**src/rtl/demux_rr_n.sv**
```systemverilog
// demux_rr_n: round-robin N-way demultiplexer for a valid/ready byte stream.
// Channel switch happens at burst end (MODE 0, optionally capped by MAX_BURST) or after every word (MODE 1).
module demux_rr_n #(
   parameter int DATA_WIDTH = 8,
   parameter int NUM_CH     = 4,
   parameter int MODE       = 0,
   parameter int MAX_BURST  = 0
) (
   input  logic                           clk2f,
   input  logic                           reset,
   input  logic [DATA_WIDTH-1:0]          data_in_c,
   input  logic                           valid_in_c,
   output logic                           ready_out_c,
   output logic [NUM_CH*DATA_WIDTH-1:0]   data_out_c,
   output logic [NUM_CH-1:0]              valid_out_c,
   input  logic [NUM_CH-1:0]              ready_in_c,
   output logic [$clog2(NUM_CH)-1:0]      active_ch
);

   localparam int CH_W  = $clog2(NUM_CH);
   localparam int CNT_W = (MAX_BURST > 0) ? $clog2(MAX_BURST + 1) : 1;
   localparam logic [CH_W-1:0]  LAST_CH = CH_W'(NUM_CH - 1);
   localparam logic [CNT_W-1:0] CNT_MAX = {CNT_W{1'b1}};

   typedef enum logic [1:0] {IDLE, TRANS, GAP} state_t;

   state_t            state_q, state_d;
   logic [CH_W-1:0]   ch_d, ch_plus;
   logic [CNT_W-1:0]  cnt_q, cnt_d, cnt_base;
   logic              accept;
   logic              start_burst, cont_burst, end_burst;
   logic [NUM_CH-1:0] wr_sel;

   assign ready_out_c = !valid_out_c[active_ch] || ready_in_c[active_ch];
   assign accept      = valid_in_c && ready_out_c;
   assign ch_plus     = (active_ch == LAST_CH) ? '0 : active_ch + 1'b1;

   always_comb begin
      wr_sel = '0;
      wr_sel[active_ch] = accept;
   end

   // Output slots: a load wins over a drain so a slot can be emptied and refilled in one cycle.
   always_ff @(posedge clk2f or posedge reset) begin
      if (reset) begin
         data_out_c  <= '0;
         valid_out_c <= '0;
      end else begin
         for (int k = 0; k < NUM_CH; k++) begin
            if (wr_sel[k]) begin
               data_out_c[k*DATA_WIDTH +: DATA_WIDTH] <= data_in_c;
               valid_out_c[k] <= 1'b1;
            end else if (valid_out_c[k] && ready_in_c[k]) begin
               valid_out_c[k] <= 1'b0;
            end
         end
      end
   end

   always_ff @(posedge clk2f or posedge reset) begin
      if (reset) begin
         state_q   <= IDLE;
         active_ch <= '0;
         cnt_q     <= '0;
      end else begin
         state_q   <= state_d;
         active_ch <= ch_d;
         cnt_q     <= cnt_d;
      end
   end

   always_comb begin
      state_d     = state_q;
      ch_d        = active_ch;
      cnt_d       = cnt_q;
      start_burst = 1'b0;
      cont_burst  = 1'b0;
      end_burst   = 1'b0;
      cnt_base    = '0;

      case (state_q)
         IDLE, GAP: begin
            if (accept) begin
               state_d     = TRANS;
               start_burst = 1'b1;
            end
         end
         TRANS: begin
            if (accept) begin
               cont_burst = 1'b1;
            end else if (!valid_in_c) begin
               state_d   = GAP;
               end_burst = 1'b1;
            end
         end
         default: state_d = IDLE;
      endcase

      // A zero counter at burst end means the length cap already advanced the channel.
      if (MODE == 1) begin
         if (accept) ch_d = ch_plus;
      end else if (start_burst || cont_burst) begin
         cnt_base = start_burst ? '0 : cnt_q;
         if (MAX_BURST != 0 && (int'(cnt_base) + 1) == MAX_BURST) begin
            ch_d  = ch_plus;
            cnt_d = '0;
         end else begin
            cnt_d = (cnt_base == CNT_MAX) ? cnt_base : cnt_base + 1'b1;
         end
      end else if (end_burst) begin
         if (cnt_q != '0) ch_d = ch_plus;
         cnt_d = '0;
      end
   end

endmodule

```
**config.mk**
```make
export PLATFORM = ihp-sg13g2
export DESIGN_NAME = demux_rr_n
export DESIGN_NICKNAME = d
export VERILOG_FILES = /design/src/rtl/demux_rr_n.sv
export SDC_FILE = /design/constraint.sdc
export NUM_CORES = 1
export LEC_CHECK = 0
export BUFFER_PORTS_ARGS = -buffer_cell sg13g2_buf_2
export CAP_MARGIN = 25
export CORE_MARGIN = 24
export CORE_UTILIZATION = 50
export CTS_BUF_LIST = sg13g2_buf_4 sg13g2_buf_8
export DETAILED_ROUTE_END_ITERATION = 8
export GPL_TIMING_DRIVEN = 0
export HOLD_SLACK_MARGIN = 0.02
export MAX_ROUTING_LAYER = Metal4
export PLACE_DENSITY_LB_ADDON = 0.08
export SLEW_MARGIN = 40
export SYNTH_ARGS = -nofsm -noshare
export SYNTH_HDL_FRONTEND = slang
export SYNTH_SLANG_ARGS = --single-unit
```
**constraint.sdc**
```tcl
create_clock -name clk2f -period 3.3 [get_ports clk2f]
set_clock_uncertainty 0.1 [all_clocks]
set_input_delay 0.33 -clock clk2f [delete_from_list [all_inputs] [get_ports clk2f]]
set_output_delay 0.33 -clock clk2f [all_outputs]
set_load 0.01 [all_outputs]
```
; Yosys cells after proc, flatten, opt, wreduce, memory -nomap -nowiden
; Cells that the tools add are included.
[totals]
ff_bits = 41
[classes]
n_addsub = 2
magnitude_cmp = 2
eq_ne = 6
n_mux = 29
n_bitwise = 2
n_reduce_logical = 18
[op_table]
columns = op, n
row1 = 2-to-1 mux 1 bit, 21
row2 = nonzero test 2 bit, 5
row3 = 2-to-1 mux 2 bit, 4
row4 = logical AND 1 bit, 6
row5 = != test 2 bit (second input constant), 3
row6 = AND reduction 3 bit, 2
row7 = AND 4 bit, 1
row8 = binary-select mux 1 bit (select 2 bit), 2
row9 = equality test 2 bit (second input constant), 2
row10 = case mux 2 bit (2 select lines), 1
row11 = less-than comparator 2 x 3 -> 1 bit (second input constant), 1
row12 = adder 2 x 1 -> 2 bit (second input constant), 1
row13 = demux 1 bit (select 2 bit), 1
row14 = equality test 2 x 1 -> 1 bit (second input constant), 1
row15 = greater-or-equal comparator 2 x 1 -> 1 bit (second input constant), 1
row16 = logical NOT 2 bit, 1
row17 = logical OR 1 bit, 2
row18 = OR reduction 2 bit, 1
row19 = adder 1 bit (second input constant), 1
row20 = logical NOT 1 bit, 1
row21 = NOT 1 bit, 1

; Depth between registers and ports, before layout
; Gate-level depths: netlist (run 1).
[logic_depth]
word_depth = 11
ltp_mapped = 4

; Worst setup path before layout (run 1)
; OpenSTA, ideal clock, no wires.
[synth_timing]
path_type = reg2reg
start = register active_ch[1]
end = register data_out_c[16]
arrival_time_ns = 0.952
required_ns = 3.078
slack_ns = 2.125
stages_incl_launch_ff = 5
n_path_buf = 1
period_less_slack_ns = 1.175
cell_sequence = dfrbpq_1 -> buf_16 -> inv_8 -> nor4_2 -> mux2_1
[synth_between]
elab_chain_len = 6
word_cells_on_any_way = 13
[synth_rtl]
columns = element, line
row1 = "start, declared", 17  ; output logic [$clog2(NUM_CH)-1:0] active_ch
row2 = "start signal, assigned", 67  ; active_ch <= ch_d;
row3 = branches (longest 5 deep; another with less-than comparator 2 x 3 -> 1 bit), -
row4 = AND 4 bit (no source line) *, -
row5 = "end signal, assigned by index", 51  ; data_out_c[k*DATA_WIDTH +: DATA_WIDTH] <= data_in_c;
row6 = "end, declared", 14  ; output logic [NUM_CH*DATA_WIDTH-1:0] data_out_c,
; Mark *: on every way between the ends. The select of a mux whose other input is x is not followed.
; A chain may end at the register's enable or synchronous reset.

; Worst setup path after layout (run 1)
[layout_timing]
start = register valid_out_c[2]
end = output ready_out_c
[layout_between]
elab_chain_len = 4
[layout_rtl]
columns = element, line
row1 = "start, declared", 15  ; output logic [NUM_CH-1:0] valid_out_c,
row2 = "start signal, assigned", 47  ; valid_out_c <= '0;
row3 = "start signal, assigned by index", 52  ; valid_out_c[k] <= 1'b1;
row4 = "start signal, assigned by index", 54  ; valid_out_c[k] <= 1'b0;
row5 = binary-select mux 1 bit (select 2 bit), 34  ; assign ready_out_c = !valid_out_c[active_ch] || ready_in_c[active_ch];
row6 = 2-to-1 mux 1 bit (implied by the code), 34
row7 = logical NOT 1 bit, 34
row8 = logical OR 1 bit, 34
row9 = "end, declared", 13  ; output logic ready_out_c,
; No other way between the ends. The select of a mux whose other input is x is not followed.

==> impl_metrics.py, run 1 <==
metrics = {
    "outcome": {
        "outcome": "finished clean",
    },
    "grt": {
        "grt_antenna_before_repair": 0,
        "grt_pass1_vias": 1276,
        "grt-ovfl-total": 0,
        "grt_max_degree": 9,
        "grt_usage_pct": 7.66,
        "grt_first_pass_wirelength_microns": 9300,
    },
    "timing": {
        "hold_violations": 0,
        "fmax_mhz": 697,
        "fin_crit_sh_pct": 43.5,
        "relSlewSlack_pct": 82.6,
        "worst_slew_pin_slew_ps": 436,
        "drv_fanout": 0,
        "finalSetupViolCount": 0,
        "drv_slew": 0,
        "holdWs_ps": 200,
        "rsz0062_at_grt": "false",
        "tns_ps": 0,
        "layout_min_cycle_time_ps": 1440,
    },
    "power_and_ir_drop": {
        "comb_power_share_pct": 30.7,
        "seq_power_share_pct": 57.7,
        "finalPower_uw": 1900,
        "power_switching_uw": 448,
        "peakVddDrop_uv": 3000,
        "powerDensity_nw_per_um2": 499,
        "p_sw_share_pct": 23.5,
        "p_leak_uw": 0.159,
        "p_int_uw": 1460,
        "clock_power_share_pct": 11.6,
    },
    "cts": {
        "cts.root.buffer_cell": "buf_4",
        "cts.clk_slew.worst_paths_ps": 50,
        "cts_tree": "done",
        "htreeDepth": 3,
        "cts_buffer_depth": 2,
        "cts_setup_buffers": 0,
        "clkSinkCount": 41,
        "ctsHoldBuffers": 0,
        "cts_made_buffers": 9,
        "cts_resized": 0,
        "insertion_delay_ps": 230,
    },
    "floorplanning": {
        "fp.dieH_microns": 127,
        "fp.dieArea_sq_um": 16100,
        "tapCellCount": 0,
        "core_area_sq_um": 5950,
        "rows": 20,
        "die_w_microns": 127,
        "initial_core_util_pct": 52.1,
        "io_pins": 54,
    },
    "setup_path": {
        "cp-start-kind": "register",
        "end_kind": "output pin",
        "arrival_ps": 1010,
        "startpoint": "valid_out_c[2]",
        "critPathRequiredTime_ps": 2870,
        "crit_slowest_cell": "mux4_1",
        "critPathKind": "register to output pin",
        "max_stage_delay_ps": 240,
        "r2r_start": "active_ch[1]",
        "cp_max_fo": 3,
        "crit_chain": "nor2b_1, mux4_1, inv_1, buf_2",
    },
    "cells_and_area": {
        "antenna_cells": 0,
        "multi_input_area_sq_um": 947,
        "finalNetCount": 200,
        "area_delta_synth_final_pct": 23.1,
        "n_fill_cell": 295,
        "postLayoutCellArea_sq_um": 3810,
        "layout-drive-gt1-share_pct": 37.9,
        "regArea_sq_um": 2010,
    },
    "logic_synthesis": {
        "synthTopCellsByCount": "41 x dfrbpq_1, 32 x mux2_1, 6 x nor2b_1",
        "yosys_warnings": 1,
        "ys_ff_latch": 41,
        "synth_top_area_share_pct": 64.8,
        "synth_area_leaders": "dfrbpq_1 65%, mux2_1 19%, nor2b_1 1.8%, buf_16 1.5%, nor4_2 1.4%",
        "syn_avg_cell_area_sq_um": 27.7,
        "synth_top_flop_cell": "dfrbpq_1",
        "synth.net_count": 127,
        "yosysMostFrequentCell": "dfrbpq_1",
        "synth_top_area_cell": "dfrbpq_1",
        "syn_inst": 112,
        "synth_cell_types": 23,
        "yosysSeqAreaShare_pct": 64.8,
        "syn_area_sq_um": 3100,
    },
    "worst_hold_path": {
        "hp-start": "ready_in_c[3]",
        "holdCritPathClass": "primary input to register",
    },
    "job": {
        "max_cap_violations": 0,
    },
    "drt": {
        "vias": 1082,
        "vias_per_cell": 5.69,
        "routed_wl_microns": 6090,
        "avgRoutedWirePerCell_microns": 32.1,
        "drt_iter0_drc": 62,
        "dr.pass1.iters": 4,
        "route.detailed.drc": 0,
        "ant_nets": 0,
    },
    "placement": {
        "dp_hpwl_microns": 4780,
        "gp_congestion": 0.652,
        "io_buffers": 53,
        "placed_area_sq_um": 3650,
    },
}
cell type report:
class	instances	share of cell area, %
buffer	2	1.81
clock buffer	9	3.43
clock inverter	7	0.999
inverter	6	1.95
multi-input combinational	63	24.8
sequential	41	52.7
timing repair buffer	62	14.3
state kept, by name, indices dropped and copies added, names as in the netlist:
signal and cells:
state_q 2, active_ch 2, cnt_q 1, data_out_c 32, valid_out_c 4
power by group through the flow:
| stage | Sequential (uW) | Combinational (uW) | Clock (uW) |
|---|---|---|---|
| 6_report | 1100 | 585 | 221 |
| 4_1_cts | 1100 | 600 | 225 |
| 2_1_floorplan | 1140 | 300 | 0 |
| 5_1_grt | 1120 | 638 | 248 |
| 3_3_place_gp | 1090 | 587 | 0 |
| 3_5_place_dp | 1110 | 598 | 0 |
cells by family after synthesis:
family | Yosys count | share of synthesized area (%)
AO/OA/AOI/OAI | 8 | 2.52
XOR/XNOR | 2 | 0.937
buffers and inverters | 8 | 4.63
flip-flops | 41 | 64.8
multiplexers | 33 | 20.0
AND/OR/NAND/NOR | 20 | 7.14
worst max-delay path: cells and delay by family (launching register included):
kind | cells | cell delay (ps)
muxes | 1 | 240
and+or+nand+nor | 1 | 190
DFF | 1 | 200
buffers and inverters | 2 | 150
stage by stage:
stage	instances	util, %	setup slack (ps)
2_1_floorplan	112	-	1950
3_3_place_gp	165	60.2	1680
3_5_place_dp	174	61.3	1800
4_1_cts	190	64.1	1850
5_1_grt	190	64.1	1770
6_report	190	64.1	1860
per-layer routing:
metal / GRT usage, % / wire (microns) / vias up
Metal2: 13.9 / 3320 / 497
Metal5: - / 0 / -
Metal1: - / - / 581
Metal4: 0 / 26 / 0
Metal3: 8.76 / 2740 / 4
path summary, 6_finish.rpt:
check                                      end  slack, ps  cells after the start
worst max-delay path               ready_out_c       1860                      4
worst min-delay path            valid_out_c[3]        200                      3
worst max register to register  data_out_c[20]       1990                      5
worst min register to register  valid_out_c[3]        220                      2
max in group asynchronous       data_out_c[10]       2410                      4
min in group asynchronous       valid_out_c[3]        380                      3
cells in the final DEF, fill, tap and decap left out, drive strengths merged:
cell	n
nand2b	2
nor3	2
dfrbpq	41
mux2	32
mux4	1
inv	13
nand2	4
a21oi	2
xnor2	2
or2	2
a21o	1
nor2b	6
nand4	1
a22oi	1
buf	73
o21ai	4
nand3	1
nor4	2
(Power assumes the default switching activity.)
==> run 2, diff against run 1 <==
--- a/config.mk
+++ b/config.mk
@@ -8,7 +8,7 @@
 export BUFFER_PORTS_ARGS = -buffer_cell sg13g2_buf_2
 export CAP_MARGIN = 25
 export CORE_MARGIN = 24
-export CORE_UTILIZATION = 50
+export CORE_UTILIZATION = 48
 export CTS_BUF_LIST = sg13g2_buf_4 sg13g2_buf_8
 export DETAILED_ROUTE_END_ITERATION = 8
 export GPL_TIMING_DRIVEN = 0
==> constraint.sdc (replaced) <==
create_clock -name clk2f -period 1.3 [get_ports clk2f]
set_clock_uncertainty 0.1 [all_clocks]
set_input_delay 0.13 -clock clk2f [delete_from_list [all_inputs] [get_ports clk2f]]
set_output_delay 0.13 -clock clk2f [all_outputs]
set_load 0.01 [all_outputs]
==> impl_metrics.py, run 2 (synthesis results as in run 1) <==
metrics = {
    "outcome": {
        "outcome": "finished clean",
    },
    "drt": {
        "drt_iter0_drc": 69,
        "dr.pass1.iters": 4,
        "avgRoutedWirePerCell_microns": 32.5,
        "vias_per_cell": 5.67,
        "routed_wl_microns": 6530,
        "route.detailed.drc": 0,
        "ant_nets": 0,
        "vias": 1139,
    },
    "cts": {
        "cts.clk_slew.worst_paths_ps": 50,
        "cts_tree": "done",
        "cts.root.buffer_cell": "buf_4",
        "cts_buffer_depth": 2,
        "insertion_delay_ps": 220,
        "cts_made_buffers": 9,
        "htreeDepth": 3,
        "clkSinkCount": 41,
    },
    "worst_hold_path": {
        "hold_path_depth": 3,
        "hold_end": "valid_out_c[0]",
        "hp-start": "ready_in_c[0]",
        "holdCritPathClass": "primary input to register",
    },
    "setup_path": {
        "cp-start-kind": "register",
        "end_kind": "output pin",
        "crit_slowest_cell": "mux4_1",
        "cp_max_fo": 3,
        "r2r_start": "active_ch[0]",
        "cp_top_family": "multiplexers",
        "crit_chain": "nor2b_1, mux4_1, inv_1, buf_2",
        "critPathKind": "register to output pin",
        "max_stage_delay_ps": 230,
        "critPathRequiredTime_ps": 1070,
        "critPathBufInv": 2,
        "regToRegSetupSlack_ps": 50,
        "arrival_ps": 1020,
        "cp.depth": 4,
        "reg2reg_depth": 4,
        "reg2reg_to": "data_out_c[4]",
    },
    "cells_and_area": {
        "reg_top3": "data_out_c (32), valid_out_c (4)",
        "finalNetCount": 211,
        "area_delta_synth_final_pct": 29.4,
        "antenna_cells": 0,
        "layout-drive-gt1-share_pct": 38.3,
        "top_register": "data_out_c",
        "n_fill_cell": 292,
        "layout_common_cells": "54 x buf_2, 40 x dfrbpq_1, 32 x mux2_1",
        "largest_reg_flops": 32,
        "final_common_cell": "buf_2",
    },
    "timing": {
        "relSlewSlack_pct": 82.3,
        "worst_slew_pin_slew_ps": 443,
        "finalSetupViolCount": 0,
        "fin_crit_sh_pct": 96.3,
        "layout_min_cycle_time_ps": 1250,
        "fmax_mhz": 799,
        "drv_fanout": 0,
        "hold_violations": 0,
        "timing.final.ws_setup_ps": 48.0,
        "drv_slew": 0,
    },
    "floorplanning": {
        "tapCellCount": 0,
        "core_area_sq_um": 6060,
        "fp.dieArea_sq_um": 16500,
        "rows": 20,
        "initial_core_util_pct": 51.1,
        "io_pins": 54,
        "die_w_microns": 128,
        "fp.dieH_microns": 128,
    },
    "power_and_ir_drop": {
        "powerDensity_nw_per_um2": 1220,
        "peakVddDrop_uv": 7530,
        "p_leak_uw": 0.158,
        "finalPower_uw": 4900,
    },
    "grt": {
        "grt_usage_pct": 7.87,
        "grt_first_pass_wirelength_microns": 9680,
        "grt_antenna_before_repair": 0,
        "grt-ovfl-total": 0,
        "grt_pass1_vias": 1339,
        "grt_max_degree": 9,
        "use_metal3_pct": 8.77,
        "use_metal2_pct": 14.6,
        "use_metal4_pct": 0,
        "grt.busiest_layer": "Metal2",
    },
    "placement": {
        "io_buffers": 53,
        "dp_worst_setup_slack_ps": 3.12,
        "dp_hpwl_microns": 4880,
        "gp_congestion": 0.652,
    },
    "job": {
        "max_cap_violations": 0,
    },
}
-- run 2: cell types whose count changed in the layout (fill, tap and decap cells not counted), sizes merged --
cell,before,now
buf,73,74
dlygate4sd3,0,10
-- run 2: stage by stage --
| step | instances | setup TNS [ps] | utilization [%] | hold slack [ps] | cell area (sq um) |
|---|---|---|---|---|---|
| after floorplan | 112 | 0 | - | 125 | 3100 |
| after global placement | 165 | -6460 | 59.1 | 189 | 3580 |
| after detailed placement | 174 | 0 | 60.1 | 198 | 3650 |
| after CTS | 199 | 0 | 65.4 | 22.2 | 3960 |
| after global routing | 201 | -11.8 | 66.2 | 21.4 | 4010 |
| final | 201 | 0 | 66.2 | 33.5 | 4010 |
-- run 2: repair_timing --
item,in CTS,in global routing
setup endpoints to repair,0,22
resized for setup,0,4
setup buffers,0,1
hold buffers,9,1
endpoints found under the hold margin,24,1
-- run 2: routing by layer --
metal	routed length [microns]	share of wire (%)
Metal2	3620	55
Metal3	2850	44
Metal4	63	0.96
Metal5	0	0
-- run 2: area by class of cell --
class / count / area [sq um] / area share, %
sequential: 41 / 2010 / 50.1
clock inverter: 7 / 38.1 / 0.950
multi-input combinational: 63 / 954 / 23.8
clock buffer: 9 / 131 / 3.26
buffer: 2 / 68.9 / 1.72
timing repair buffer: 73 / 735 / 18.3
inverter: 6 / 74.4 / 1.85
-- run 2: how the worst max path moves through the flow --
| stage | from | slack, ps | endpoint |
|---|---|---|---|
| finish | valid_out_c[1] | 50 | ready_out_c |
| floorplan | active_ch[1] | 130 | data_out_c[16] |
| detailed placement | valid_in_c | 3 | data_out_c[11] |
| global route | valid_out_c[1] | -6 | ready_out_c |
| global placement | reset | -130 | data_out_c[31] |
| CTS | active_ch[1] | 40 | data_out_c[21] |
-- run 2: power breakdown --
group          switching, uW  internal (uW)
registers                221           2570
logic                    651            901
clock network            292            270
total                   1160           3740
-- run 2: tightest hold or removal path, stage by stage --
cell	delay, ps
buf_2	60
nor2b_2	40
or2_1	100
==> run 3, diff against run 2 <==
--- a/config.mk
+++ b/config.mk
@@ -5,10 +5,12 @@
 export SDC_FILE = /design/constraint.sdc
 export NUM_CORES = 1
 export LEC_CHECK = 0
-export BUFFER_PORTS_ARGS = -buffer_cell sg13g2_buf_2
+export BUFFER_PORTS_ARGS = -buffer_cell sg13g2_buf_4
 export CAP_MARGIN = 25
+export CELL_PAD_IN_SITES_DETAIL_PLACEMENT = 1
+export CELL_PAD_IN_SITES_GLOBAL_PLACEMENT = 1
 export CORE_MARGIN = 24
-export CORE_UTILIZATION = 48
+export CORE_UTILIZATION = 40
 export CTS_BUF_LIST = sg13g2_buf_4 sg13g2_buf_8
 export DETAILED_ROUTE_END_ITERATION = 8
 export GPL_TIMING_DRIVEN = 0
==> impl_metrics.py, run 3 (synthesis results as in run 1) <==
metrics = {
    "floorplanning": {
        "initial_core_util_pct": 42.4,
        "fp.dieArea_sq_um": 18500,
        "die_w_microns": 136,
        "core_area_sq_um": 7300,
        "io_pins": 54,
        "fp.dieH_microns": 136,
        "tapCellCount": 0,
        "rows": 22,
    },
    "cts": {
        "cts_tree": "done",
        "htreeDepth": 3,
        "clkSinkCount": 41,
        "cts.root.buffer_cell": "buf_4",
        "insertion_delay_ps": 220,
        "cts_made_buffers": 9,
        "cts_buffer_depth": 2,
        "cts.clk_slew.worst_paths_ps": 50,
    },
    "cells_and_area": {
        "finalNetCount": 213,
        "reg_top3": "data_out_c (32), valid_out_c (4)",
        "layout-drive-gt1-share_pct": 39.9,
        "antenna_cells": 0,
        "layout_common_cells": "62 x buf_4, 40 x dfrbpq_1, 32 x mux2_1",
        "final_common_cell": "buf_4",
        "top_register": "data_out_c",
        "area_delta_synth_final_pct": 40.0,
        "fin_util_pct": 59.4,
        "largest_reg_flops": 32,
    },
    "grt": {
        "grt_antenna_before_repair": 0,
        "grt_pass1_vias": 1314,
        "grt_first_pass_wirelength_microns": 10100,
        "grt_usage_pct": 7.20,
        "grt_max_degree": 9,
        "grt-ovfl-total": 0,
    },
    "timing": {
        "layout_min_cycle_time_ps": 1210,
        "fmax_mhz": 827,
        "timing.final.ws_setup_ps": 91.4,
        "rsz0062_at_grt": "false",
        "finalSetupViolCount": 0,
        "tns_ps": 0,
        "drv_slew": 0,
        "drv_fanout": 0,
        "worst_slew_pin_slew_ps": 235,
        "relSlewSlack_pct": 90.6,
        "hold_violations": 0,
        "fin_crit_sh_pct": 93.0,
    },
    "placement": {
        "dp_hpwl_microns": 5210,
        "io_buffers": 53,
        "gp_congestion": 0.624,
        "dp_worst_setup_slack_ps": -15.1,
    },
    "setup_path": {
        "cp-endpoint": "ready_out_c",
        "critPathKind": "register to output pin",
        "reg2reg_to": "data_out_c[2]",
        "cp.depth": 4,
        "critPathRequiredTime_ps": 1070,
        "crit_slowest_cell": "mux4_1",
        "critPathBufInv": 3,
        "cp_max_fo": 6,
        "cp_top_family": "buffers and inverters",
        "startpoint": "active_ch[1]",
        "arrival_ps": 980,
        "reg2reg_depth": 4,
        "regToRegSetupSlack_ps": 130,
        "cp-start-kind": "register",
        "r2r_start": "active_ch[1]",
        "max_stage_delay_ps": 250,
        "end_kind": "output pin",
        "crit_chain": "buf_16, mux4_1, inv_1, buf_4",
    },
    "worst_hold_path": {
        "holdCritPathClass": "primary input to register",
    },
    "drt": {
        "metal4_length_microns": 0,
        "routed_wl_microns": 6680,
        "vias_per_cell": 5.48,
        "metal3_length_microns": 2950,
        "vias": 1112,
        "avgRoutedWirePerCell_microns": 32.9,
        "dr.pass1.iters": 3,
        "highest_layer": "Metal3",
        "route.detailed.drc": 0,
        "ant_nets": 0,
        "wl_metal2_microns": 3730,
        "drt_iter0_drc": 63,
    },
    "outcome": {
        "outcome": "finished clean",
    },
    "power_and_ir_drop": {
        "powerDensity_nw_per_um2": 1200,
        "p_leak_uw": 0.204,
        "peakVddDrop_uv": 7460,
        "finalPower_uw": 5210,
    },
    "job": {
        "max_cap_violations": 0,
    },
}
run 3: cell types whose count changed in the layout (fill, tap and decap cells not counted):
| cell | previous run | this run |
|---|---|---|
| buf_2 | 54 | 2 |
| buf_8 | 2 | 3 |
| nor2b_2 | 2 | 4 |
| nor2b_1 | 4 | 2 |
| buf_4 | 9 | 62 |
run 3: worst reg2reg max path, delay by kind of cell, from the launching register on:
| kind | cells | stage delay [ps] |
|---|---|---|
| flops | 1 | 210 |
| mux | 1 | 200 |
| simple gates | 1 | 230 |
| buf+inv | 2 | 320 |
run 3: how the worst min path moves through the flow:
| stage | slack, ps | end | cells after the start | from |
|---|---|---|---|---|
| 2_1_floorplan | 130 | state_q[0] | 2 | valid_in_c |
| 3_3_place_gp | 190 | valid_out_c[1] | 2 | valid_out_c[1] |
| 3_5_place_dp | 200 | valid_out_c[1] | 2 | valid_out_c[1] |
| 4_1_cts | 30 | state_q[0] | 3 | valid_in_c |
| 5_1_grt | 20 | valid_out_c[0] | 3 | ready_in_c[0] |
| 6_report | 30 | state_q[0] | 3 | valid_in_c |
run 3: layout make-up:
cell class / count / area [sq um]
buffer: 2 / 68.9
clock buffer: 9 / 131
clock inverter: 7 / 38.1
fill: 440 / 2960
inverter: 6 / 74.4
multi-input combinational: 63 / 962
sequential: 41 / 2010
timing repair buffer: 75 / 1060
run 3: per-stage QoR:
stage | std cells | hold slack (ps) | area, sq um
6_report | 203 | 32.8 | 4340
5_1_grt | 203 | 24.2 | 4340
3_5_place_dp | 175 | 203 | 3940
3_3_place_gp | 165 | 192 | 3870
4_1_cts | 201 | 30.2 | 4270
2_1_floorplan | 112 | 125 | 3100
run 3: repair_timing:
action                                  4_1_cts  5_1_grt
endpoints found under the setup margin        7       24
endpoints found under the hold margin        33        0
setup buffers                                 0        2
gates cloned                                  0        0
hold buffers                                 10        0
pin swaps                                     0        2
gates resized for setup                       1        6
run 3: power breakdown:
part	switching, uW	internal [uW]
clock network	298	271
registers	252	2570
logic	649	1180
run 3: layer usage:
| metal | vias up | GRT usage (%) |
|---|---|---|
| Metal1 | 603 | - |
| Metal2 | 509 | 12.9 |
| Metal3 | 0 | 8.36 |
| Metal4 | 0 | 0 |
| Metal5 | - | - |
